**config.mk**
```make
export PLATFORM = asap7
export DESIGN_NAME = ptp_rtc
export DESIGN_NICKNAME = d
export VERILOG_FILES = /design/src/rtl/ptp_rtc_pkg.sv /design/src/rtl/rtc_ns_norm.sv /design/src/rtl/ptp_rtc.sv
export SDC_FILE = /design/constraint.sdc
export NUM_CORES = 1
export LEC_CHECK = 0
export ABC_AREA = 1
export BUFFER_PORTS_ARGS = -buffer_cell BUFx2_ASAP7_75t_R
export CAP_MARGIN = 30
export CORE_MARGIN = 3
export CORE_UTILIZATION = 55
export CORNER = BC
export DETAILED_ROUTE_END_ITERATION = 6
export PLACE_DENSITY = 0.77
export SETUP_SLACK_MARGIN = 50.0
export SLEW_MARGIN = 20
export SYNTH_ARGS = -nofsm -noshare
export SYNTH_HDL_FRONTEND = slang
export SYNTH_SLANG_ARGS = --single-unit
```
**constraint.sdc**
```tcl
# times in ps, capacitances in fF
create_clock -name rtc_clk -period 1880 [get_ports rtc_clk]
set_clock_uncertainty 10 [all_clocks]
set_input_delay 188 -clock rtc_clk [delete_from_list [all_inputs] [get_ports rtc_clk]]
set_output_delay 188 -clock rtc_clk [all_outputs]
set_load 2 [all_outputs]
```
**src/rtl/ptp_rtc_pkg.sv**
```systemverilog
// Shared constants and helpers for the PTPv2 real-time clock.
package ptp_rtc_pkg;

  // Nanosecond-field modulus (one second).
  localparam logic [31:0] RTC_NS_PER_SEC = 32'd1_000_000_000;

  // Reset increment: 6.4 ns per cycle, i.e. a 156.25 MHz clock.
  localparam logic [31:0] RTC_INC_RST = 32'h0006_6666;

  // Block address reserved for the future bus wrapper.
  localparam logic [7:0] RTC_BLK_ADDR = 8'h40;

  // Turn a sign flag and an unsigned magnitude into a 34-bit signed offset.
  function automatic logic signed [33:0] signed_adj(input logic neg,
                                                    input logic [31:0] mag);
    logic signed [33:0] m;
    m = $signed({2'b00, mag});
    return neg ? -m : m;
  endfunction

endpackage

```
**src/rtl/rtc_ns_norm.sv**
```systemverilog
// Combinational nanosecond normaliser: adds the integer increment, the
// fraction carry and a signed offset to ns, then folds the result back
// into [0, NS_PER_SEC) with at most one correction in either direction.
module rtc_ns_norm
  import ptp_rtc_pkg::*;
#(
  parameter logic [31:0] NS_PER_SEC = RTC_NS_PER_SEC
) (
  input  logic [31:0]        ns_i,
  input  logic [15:0]        inc_ns_i,
  input  logic               frac_c_i,
  input  logic signed [33:0] adj_i,
  output logic [31:0]        ns_o,
  output logic               sec_inc_o,
  output logic               sec_dec_o
);

  logic signed [33:0] t;

  // Sum everything in 34-bit signed, then correct by one second if needed.
  // The 32-bit corrections wrap modulo 2^32, which is exact because the
  // corrected value is always inside [0, NS_PER_SEC).
  always_comb begin
    t         = $signed({2'b00, ns_i}) + $signed({18'b0, inc_ns_i})
              + $signed({33'b0, frac_c_i}) + adj_i;
    ns_o      = t[31:0];
    sec_inc_o = 1'b0;
    sec_dec_o = 1'b0;
    if (t[33]) begin
      ns_o      = t[31:0] + NS_PER_SEC;
      sec_dec_o = 1'b1;
    end else if (t >= $signed({2'b00, NS_PER_SEC})) begin
      ns_o      = t[31:0] - NS_PER_SEC;
      sec_inc_o = 1'b1;
    end
  end

endmodule

```
**src/rtl/ptp_rtc.sv**
```systemverilog
// Free-running PTPv2 real-time clock with load, signed adjust, programmable
// increment (frequency trim), second-boundary pulse and reject pulse.
// Per-cycle priority: load, then adjust, then the plain increment.
module ptp_rtc
  import ptp_rtc_pkg::*;
#(
  parameter logic [31:0] NS_PER_SEC = RTC_NS_PER_SEC,
  parameter logic [31:0] INC_RST    = RTC_INC_RST
) (
  input  logic        rtc_clk,
  input  logic        rtc_rst_n,
  input  logic        rtc_en_i,
  input  logic        inc_wr_i,
  input  logic [31:0] inc_i,
  input  logic        load_i,
  input  logic [47:0] load_sec_i,
  input  logic [31:0] load_ns_i,
  input  logic        adj_i,
  input  logic        adj_neg_i,
  input  logic [31:0] adj_ns_i,
  output logic [79:0] rtc_std_o,
  output logic [15:0] rtc_fns_o,
  output logic        pps_o,
  output logic        err_o
);

  logic [47:0] sec_q;
  logic [31:0] ns_q;
  logic [15:0] fns_q;
  logic [31:0] inc_q;
  logic        pps_q;
  logic        err_q;

  logic [31:0]        inc_eff;
  logic               frac_c;
  logic [15:0]        fns_sum;
  logic               load_ok;
  logic               load_bad;
  logic               adj_bad;
  logic               adj_ok;
  logic signed [33:0] adj_val;
  logic [31:0]        ns_norm;
  logic               sec_inc;
  logic               sec_dec;

  // Decode the per-cycle operation: effective increment, fraction sum,
  // which of load/adjust is accepted, and the signed offset to apply.
  always_comb begin
    inc_eff           = rtc_en_i ? inc_q : 32'd0;
    {frac_c, fns_sum} = {1'b0, fns_q} + {1'b0, inc_eff[15:0]};
    load_bad          = load_i && (load_ns_i >= NS_PER_SEC);
    load_ok           = load_i && !load_bad;
    adj_bad           = adj_i && (adj_ns_i >= NS_PER_SEC);
    // A valid load overrides any adjust in the same cycle.
    adj_ok            = adj_i && !adj_bad && !load_ok;
    adj_val           = adj_ok ? signed_adj(adj_neg_i, adj_ns_i) : 34'sd0;
  end

  rtc_ns_norm #(
    .NS_PER_SEC (NS_PER_SEC)
  ) u_ns_norm (
    .ns_i      (ns_q),
    .inc_ns_i  (inc_eff[31:16]),
    .frac_c_i  (frac_c),
    .adj_i     (adj_val),
    .ns_o      (ns_norm),
    .sec_inc_o (sec_inc),
    .sec_dec_o (sec_dec)
  );

  // Time registers: absolute load wins, otherwise take the normalised sum.
  // Seconds wrap modulo 2^48 in both directions.
  always_ff @(posedge rtc_clk or negedge rtc_rst_n) begin
    if (!rtc_rst_n) begin
      sec_q <= '0;
      ns_q  <= '0;
      fns_q <= '0;
      pps_q <= 1'b0;
      err_q <= 1'b0;
    end else begin
      if (load_ok) begin
        sec_q <= load_sec_i;
        ns_q  <= load_ns_i;
        fns_q <= '0;
      end else begin
        ns_q  <= ns_norm;
        fns_q <= fns_sum;
        if (sec_inc)      sec_q <= sec_q + 48'd1;
        else if (sec_dec) sec_q <= sec_q - 48'd1;
      end
      pps_q <= !load_ok && sec_inc;
      // An adjust masked by a valid load is not a rejection.
      err_q <= load_bad || (adj_bad && !load_ok);
    end
  end

  // Increment register; a write is used from the following cycle onward.
  always_ff @(posedge rtc_clk or negedge rtc_rst_n) begin
    if (!rtc_rst_n) inc_q <= INC_RST;
    else if (inc_wr_i) inc_q <= inc_i;
  end

  assign rtc_std_o = {sec_q, ns_q};
  assign rtc_fns_o = fns_q;
  assign pps_o     = pps_q;
  assign err_o     = err_q;

endmodule

```
# ---- After elaboration in Yosys (flattened, before gate mapping)
# Index checks and enable logic that the tools add are counted.
dict set report word_totals {
  wordCells 43
  inputBits 151
  out_inout_bits 98
  register_bits 130
}
dict set report op_classes {
  n_reduce_logical 12
  addsub 9
  mux 13
  n_lt_le_gt_ge 3
}
# cell n
set ops {}
lappend ops {{$mux 48} 3}
lappend ops {{$mux 32} 4}
lappend ops {{$mux 34} 2}
lappend ops {{$ge 32x30->1 const B} 2}
lappend ops {{$add 48x1->48 const B} 1}
lappend ops {{$sub 48x1->48 const B} 1}
lappend ops {{$add 34x2->34} 1}
lappend ops {{$add 34x34->34} 1}
lappend ops {{$ge 34x31->1 const B} 1}
lappend ops {{$neg 32->34} 1}
lappend ops {{$add 32x16->33} 1}
lappend ops {{$add 32x30->32 const B} 1}
lappend ops {{$sub 32x30->32 const B} 1}
lappend ops {{$add 16x16->17} 1}
lappend ops {{$mux 16} 1}
lappend ops {{$logic_and 1x1->1} 7}
lappend ops {{$logic_not 1->1} 3}
lappend ops {{$mux 1} 3}
lappend ops {{$reduce_bool 3->1} 1}
lappend ops {{$logic_or 1x1->1} 1}

# ---- Logic depth before layout (Yosys ltp)
# Gate-level depths: netlist of run 1.
dict set report logic_depth {
  ltp_word 13
  depth_mapped 50
  depth_no_buf 44
}

# ---- Modules after synthesis
# From an unflattened synthesis of run 1, not the netlist that was laid out.
dict set report hier_totals {
  hier_cells 2405
  area_unflattened_um2 271.305
}
# module cells_per_inst seq_area_each_um2 instances area_each_um2
set by_module_without_submodules {}
lappend by_module_without_submodules {ptp_rtc 1648 49.280 1 190.254}
lappend by_module_without_submodules {rtc_ns_norm 757 0.000 1 81.050}

# ---- Worst setup path after synthesis of run 1
# No wires, ideal clock.
dict set report synth_timing {
  kind {input-to-reg}
  startpoint {input port rtc_en_i}
  endpoint {register sec_q[32]}
  setup_ps 15.2
  cell_stages 49
  required_time_ps 1854.8
  t_arrival_ps 1080.1
  path_slack_ps 774.7
  cell_sequence {BUFx12f -> BUFx12f -> BUFx2 -> BUFx2 -> BUFx2 -> AND3x1 -> FAx1 -> MAJx2 -> OA21x2 -> OA211x2 -> NOR2x1 -> AND2x2 -> OA21x2 -> NAND2x1 -> AOI21x1 -> AO221x1 -> AO221x1 -> AO221x1 -> [13 not listed] -> NAND2x1 -> NAND3x1 -> NOR2x1 -> AOI21x1 -> BUFx6f -> BUFx3 -> BUFx2 -> BUFx2 -> FAx1 -> NAND2x1 -> OAI21x1 -> AO21x1 -> NAND2x1 -> AOI21x1 -> NOR2x1 -> AND2x2 -> NOR2x1 -> OAI21x1}
}
dict set report synth_between {
  elab_chain_cells 9
  word_cells_on_any_way 12
  classes_between {add/sub: 4; order compare: 1; mux: 6; reduce/logical: 1}
}
# item line
set synth_rtl {}
lappend synth_rtl {{start, declared} ptp_rtc.sv:12} ;# input logic rtc_en_i,
lappend synth_rtl {{$mux 32 *} ptp_rtc.sv:49} ;# inc_eff = rtc_en_i ? inc_q : 32'd0;
lappend synth_rtl {{$add 32x16->33 or $add 16x16->17 (tied branches)} {rtc_ns_norm.sv:24, ptp_rtc.sv:50}}
lappend synth_rtl {{$add 34x2->34 *} rtc_ns_norm.sv:25} ;# + $signed({33'b0, frac_c_i}) + adj_i;
lappend synth_rtl {{$add 34x34->34 *} rtc_ns_norm.sv:25}
lappend synth_rtl {{$ge 34x31->1} rtc_ns_norm.sv:32} ;# end else if (t >= $signed({2'b00, NS_PER_SEC})) begin
lappend synth_rtl {{$mux 1} rtc_ns_norm.sv:32}
lappend synth_rtl {{$mux 1} rtc_ns_norm.sv:29} ;# if (t[33]) begin
lappend synth_rtl {{$mux 48} ptp_rtc.sv:88} ;# if (sec_inc) sec_q <= sec_q + 48'd1;
lappend synth_rtl {{$mux 48} ptp_rtc.sv:81} ;# if (load_ok) begin
lappend synth_rtl {{end signal, assigned} ptp_rtc.sv:82} ;# sec_q <= load_sec_i;
lappend synth_rtl {{end signal, assigned} ptp_rtc.sv:88}
lappend synth_rtl {{end signal, assigned} ptp_rtc.sv:89} ;# else if (sec_dec) sec_q <= sec_q - 48'd1;
lappend synth_rtl {{end, declared} ptp_rtc.sv:27} ;# logic [47:0] sec_q;
# Mark *: on every way between the ends. The rest lies on a longest branch, timed or not.
# A chain may end at the register's enable or synchronous reset.

# ---- Final worst setup path of run 1
dict set report layout_timing {
  startpoint {input port rtc_en_i}
  endpoint {register sec_q[42]}
}
# Same word-level chain as after synthesis.

==> flow_metrics.tcl, run 1 <==
set metrics [dict create \
    status "finished, final reports clean" \
    crit_path_start_kind "input port" \
    worst_pin_slew_ps 221 \
    cts_setup_buffers 0 \
    clk_latency_ps 66 \
    fp.coreArea_sq_um 544 \
    cts_resized 0 \
    wl_m3_microns 3970 \
    grt_max_degree 123 \
    ys_warn_count 1 \
    tns_ps 0 \
    cp_common_cell "NOR2x1" \
    slowest_delay_ps 77 \
    cts_tree "built" \
    grt_pass1_wl_microns 12000 \
    place_hpwl_microns 6820 \
    viasPerCell 7.36 \
    ctsRootBufferMaster "BUFx8" \
    portBuffers 248 \
    die_x_microns 29.5 \
    final_cell_mix "464 x INVx1, 378 x NAND2x1, 376 x NOR2x1, 284 x OAI21x1, 247 x BUFx2" \
    layout_commonest_cell "INVx1" \
    wl_m4_microns 989 \
    nets 3247 \
    total_power_uw 2110 \
    track_usage 0.108 \
    clock-sinks 130 \
    gp_congestion 0.621 \
    min_period_over_period 0.632 \
    async_flop_share 1.00 \
    crit_path_max_fanout 78 \
    overflow 0 \
    leakage_uw 0.193 \
    area_growth_pct 10.7 \
    crit_type "input port to flip-flop" \
    fillCellCount 2921 \
    whs_ps 37.8 \
    cts.path.max_buffers 2 \
    period_needed_ps 1187 \
    min_path_type "flip-flop to flip-flop" \
    cp.required_ps 1914 \
    diodes 0 \
    start_util 0.557 \
    drive_above_1_share 0.218 \
    netlist_area_sq_um 303 \
    power_density_nw_per_um2 6300 \
    p_sw_uw 1130 \
    yosysSeqAreaShare 0.162 \
    avgSynthCellArea_sq_um 0.110 \
    postRouteAntennaNets 0 \
    m2Wirelength_microns 2610 \
    wl_per_cell_microns 2.42 \
    cts-hold-fix-buffers 0 \
    cts_buffers 17 \
    drt-total-wl_microns 7940 \
    drcViolationCount 0 \
    finalSetupViolations 0 \
    crit_path_top_delay_cell "INVx2" \
    synth_cell_types 45 \
    route.vias.total 24114 \
    ioPinCount 249 \
    stdcell_area_sq_um 336 \
    ys_seq_elements 130 \
    synth_top_flop_cell "DFFASRHQNx1" \
    syn_inst 2755 \
    clk_pin_slew_worst_paths_ps 11 \
    arrival_ps 1221 \
    clkPwrFrac 0.073 \
    finalMaxSlewViolations 0 \
    max_cap_violations 0 \
    crit_path_end_kind "flip-flop" \
    dpl_cell_area_sq_um 326 \
    htreeDepth 4 \
    finalHoldViolations 0 \
    rsz0062_at_grt "false" \
    seqPwrFrac 0.109 \
    maxSlewHeadroom 0.310 \
    intPower_uw 981 \
    die_h_microns 29.5 \
    p_sw_frac 0.536 \
    fin_util 0.617 \
    ir_worst_vdd_uv 2140 \
    combPwrFrac 0.818 \
    grt_pass1_vias 22554 \
    die-area_sq_um 869 \
    timing.fmax_mhz 842 \
    drtIter0Drc 438 \
    first_pass_iters 4 \
    rows 86 \
]
-- registers in the layout (all words and copies together), names as in the netlist --
name / cells
sec_q: 48
inc_q: 32
ns_q: 32
rtc_fns_o: 16
err_o: 1
pps_o: 1
-- power by group through the flow --
stage                     clock [uW]  sequential [uW]  combinational (uW)
after floorplan                    0              218                1510
after global placement             0              230                1700
after detailed placement           0              231                1720
after CTS                        155              229                1730
after global routing             158              233                1800
final                            153              230                1730
-- logic make-up after synthesis --
logic type / Yosys count / synth area share
AND/OR/NAND/NOR: 1061 / 0.343
adder cells (fa/ha/maj): 10 / 0.00577
buffers and inverters: 551 / 0.0928
AO/OA/AOI/OAI: 807 / 0.292
flip-flops: 130 / 0.162
other: 1 / 0.000144
XOR/XNOR: 195 / 0.103
-- layout make-up --
cell class | instances | area (sq um) | share of cell area
Tap cell | 172 | 5.02 | 0.0149
Clock inverter | 14 | 3.48 | 0.0104
Inverter | 479 | 21.2 | 0.0631
Multi-Input combinational cell | 2073 | 226 | 0.673
Sequential cell | 130 | 49.3 | 0.147
Timing Repair Buffer | 259 | 19.7 | 0.0586
Tie cell | 130 | 5.69 | 0.0169
Clock buffer | 18 | 5.48 | 0.0163
-- worst max-delay path: cells and delay by family --
| family | cells | cell delay [ps] |
|---|---|---|
| AO/OA/AOI/OAI | 15 | 255 |
| XOR/XNOR | 2 | 78 |
| buffers and inverters | 8 | 218 |
| adder cells (fa/ha/maj) | 4 | 123 |
| AND/OR/NAND/NOR | 16 | 270 |
-- routing by layer --
metal / global-route usage / up-vias / share of wire
M1: - / 9337 / -
M2: 0.219 / 13158 / 0.33
M3: 0.228 / 1382 / 0.50
M4: 0.0454 / 229 / 0.12
M5: 0.0330 / 6 / 0.048
M6: 0 / 2 / 0
M7: 0 / - / 0
-- cells in the mapped netlist (8+ instances only) --
| library cell | number | area (sq um) |
|---|---|---|
| AND2x2 | 56 | 4.90 |
| AND3x1 | 72 | 6.30 |
| AO21x1 | 186 | 16.3 |
| AO221x1 | 9 | 1.31 |
| AOI21x1 | 240 | 28.0 |
| BUFx2 | 45 | 3.28 |
| BUFx3 | 11 | 0.962 |
| DFFASRHQNx1 | 130 | 49.3 |
| INVx1 | 466 | 20.4 |
| INVx2 | 13 | 0.758 |
| NAND2x1 | 378 | 33.1 |
| NAND2x2 | 16 | 2.33 |
| NAND3x1 | 69 | 11.1 |
| NOR2x1 | 377 | 33.0 |
| NOR2x2 | 21 | 3.06 |
| NOR3x1 | 39 | 6.25 |
| OA21x2 | 57 | 5.82 |
| OAI21x1 | 284 | 33.1 |
| OAI22x1 | 8 | 1.17 |
| OR4x1 | 8 | 0.816 |
| XNOR2x2 | 14 | 2.25 |
| XOR2x2 | 180 | 28.9 |
-- through the flow --
| step | setup WS (ps) | instances |
|---|---|---|
| global placement | 698 | 3240 |
| detailed placement | 683 | 3240 |
| finish | 693 | 3275 |
| floorplan | 775 | 2884 |
| global route | 675 | 3275 |
| CTS | 743 | 3272 |
-- path summary, 6_finish.rpt --
check / start / to / slack [ps] / cells past startpoint
hold reg to reg: sec_q[26] / sec_q[26] / 38 / 1
setup / recovery: rtc_en_i / sec_q[42] / 693 / 45
setup reg to reg: inc_q[0] / sec_q[42] / 902 / 44
max in group asynchronous: rtc_rst_n / inc_q[1] / 1590 / 2
hold / removal: sec_q[26] / sec_q[26] / 38 / 1
min in group asynchronous: rtc_rst_n / inc_q[30] / 118 / 1
Note: power is estimated with default switching activity, not from simulation.
==> inputs of run 2 (changes only) <==
Settings changed: ABC_AREA 1 to 0, PLACE_DENSITY 0.77 to 0.8.
Clock period 1880 ps to 1065 ps, I/O delays scaled along.
==> run 2 against run 1 <==
The run now ends with negative setup slack unresolved. Global-route usage rose by 0.41 points. Cell count fell by 9.7%. Synthesized area decreased by 6.1%. Total power rose by 29%. Critical path type is now flip-flop to flip-flop.
==> flow_metrics.tcl, run 2 <==
set metrics [dict create \
    layout_commonest_cell "BUFx2" \
    wl_m3_microns 3990 \
    final_cell_mix "248 x BUFx2, 178 x AO21x1, 174 x XNOR2x2, 168 x OA21x2, 162 x INVx1" \
    worst_pin_slew_ps 223 \
    fillCellCount 2703 \
    wl_per_cell_microns 2.79 \
    overflow 0 \
    fp.coreArea_sq_um 509 \
    ir_worst_vdd_uv 2260 \
    drcViolationCount 0 \
    crit_path_start_kind "flip-flop" \
    m2Wirelength_microns 2580 \
    crit_path_max_fanout 8 \
    nets 2935 \
    min_period_over_period 1.04 \
    crit_path_top_delay_cell "DFFASRHQNx1" \
    rows 83 \
    track_usage 0.112 \
    rsz0062_at_grt "true" \
    start_util 0.559 \
    portBuffers 248 \
    r2r_start "rtc_fns_o[0]" \
    status "finished with violations" \
    crit_path_end_kind "flip-flop" \
    htreeDepth 4 \
    first_pass_iters 4 \
    regToRegEndpoint "sec_q[42]" \
    drt-total-wl_microns 8250 \
    dp_slack_ps -100 \
    largestRegisters "sec_q x48, inc_q x32, ns_q x32" \
    synth_area_leader_cell "DFFASRHQNx1" \
    crit_type "flip-flop to flip-flop" \
    syn_inst 2387 \
    cts_tree "built" \
    gp_congestion 0.623 \
    synth_area_leaders "DFFASRHQNx1 17%, XNOR2x2 9.8%, OA21x2 6.0%" \
    diodes 0 \
    synth_cell_types 60 \
    timing.fmax_mhz 906 \
    avgSynthCellArea_sq_um 0.119 \
    wl_m4_microns 1240 \
    place_hpwl_microns 6500 \
    maxSlewHeadroom 0.302 \
    ioPinCount 249 \
    arrival_ps 1137 \
    cp.required_ps 1098 \
    max_cap_violations 0 \
    place_inst 2878 \
    period_needed_ps 1104 \
    slowest_delay_ps 44 \
    reg2reg_depth 52 \
    finalMaxSlewViolations 0 \
    finalHoldViolations 0 \
    min_path_type "input port to asynchronous set/reset pin" \
    viasPerCell 8.56 \
    ys_warn_count 1 \
    grt_pass1_vias 21668 \
    drtIter0Drc 771 \
    drive_above_1_share 0.442 \
    setup_ws_ps -39.1 \
    clk_latency_ps 76 \
    die_x_microns 28.8 \
    ys_top_cells_by_count "181 x AO21x1, 174 x XNOR2x2, 168 x OA21x2, 166 x AND2x2, 162 x INVx1" \
    yosysMostFrequentCell "AO21x1" \
    grt_pass1_wl_microns 11900 \
    cts_buffers 17 \
    top_register "sec_q" \
    ys_seq_elements 130 \
    die-area_sq_um 827 \
    async_flop_share 1.00 \
    violations "negative setup slack" \
    grt_max_degree 81 \
    r2r_setup_slack_ps -39 \
    clk_pin_slew_worst_paths_ps 11 \
    largest_register_ffs 48 \
    synth_top_flop_cell "DFFASRHQNx1" \
    leakage_uw 0.216 \
    synth_top_area_frac 0.173 \
    cts.path.max_buffers 2 \
    area_growth_pct 14.4 \
    ctsRootBufferMaster "BUFx8" \
    route.vias.total 25302 \
    netlist_area_sq_um 285 \
    yosysSeqAreaShare 0.173 \
    stdcell_count 2957 \
    die_h_microns 28.8 \
    finalSetupViolations 19 \
    clock-sinks 130 \
    cp_common_cell "OA21x2" \
    postRouteAntennaNets 0 \
    power_density_nw_per_um2 8360 \
]
## run 2: layout make-up
type	count	area, sq um	share of cell area
Tie cell	130	5.69	0.0174
Tap cell	166	4.84	0.0148
Clock buffer	20	5.79	0.0178
Clock inverter	12	1.34	0.00411
Multi-Input combinational cell	1918	215	0.661
Sequential cell	130	49.3	0.151
Inverter	171	7.79	0.0239
Timing Repair Buffer	410	35.9	0.110
## run 2: worst max-delay path by stage
| stage | from | to | slack, ps | cells past startpoint |
|---|---|---|---|---|
| final | rtc_fns_o[0] | sec_q[42] | -39 | 52 |
| after detailed placement | rtc_en_i | sec_q[38] | -100 | 56 |
| after CTS | inc_q[0] | sec_q[30] | -22 | 54 |
| after floorplan | rtc_en_i | sec_q[38] | -205 | 62 |
| after global routing | rtc_fns_o[0] | sec_q[30] | -67 | 54 |
| after global placement | rtc_en_i | sec_q[38] | -81 | 56 |
## run 2: logic make-up after synthesis
kind of cell | count (synthesis) | synth area share
fa+ha+maj | 25 | 0.0130
compound gates | 694 | 0.290
buf+inv | 338 | 0.0759
simple gates | 980 | 0.325
xor+xnor | 219 | 0.124
other cells | 1 | 0.000153
flops | 130 | 0.173
## run 2: repair_timing
action	CTS	global route
pin swaps	35	43
endpoints found under the setup margin	52	60
setup buffers	17	21
hold buffers	0	0
resized for setup	7	52
cloned	0	7
## run 2: per-layer routing
layer,part of all wire,up-vias,track usage
M2,0.31,13561,0.238
M1,-,9238,-
M5,0.053,2,0.0408
M7,0,-,0
M6,0.00085,0,0.00102
M3,0.48,2238,0.226
M4,0.15,263,0.0419
## run 2: power by group
part / leakage [uW] / switching, uW / internal, uW
clock network: 0.00667 / 101 / 166
registers: 0.0152 / 171 / 278
logic: 0.194 / 942 / 1070
## run 2: stage by stage
| stage | hold WS (ps) | setup TNS, ps | util | power [uW] | area, sq um |
|---|---|---|---|---|---|
| finish | 31.0 | -361 | 0.640 | 2720 | 326 |
| global route | 28.4 | -1080 | 0.640 | 2800 | 326 |
| CTS | 35.1 | -133 | 0.628 | 2620 | 320 |
| detailed placement | 44.3 | -3308 | 0.611 | 2330 | 311 |
| global placement | 44.0 | -2403 | 0.610 | 2310 | 311 |
| floorplan | 40.1 | -4567 | - | 2070 | 294 |
## run 2: worst max-delay path: cells and delay by family (launching register included)
| kind | cells | cell delay [ps] |
|---|---|---|
| AO/OA/AOI/OAI | 32 | 593 |
| AND/OR/NAND/NOR | 10 | 234 |
| adder cells (fa/ha/maj) | 4 | 87 |
| buffers and inverters | 5 | 70 |
| flip-flops | 1 | 44 |
| XOR/XNOR | 1 | 25 |
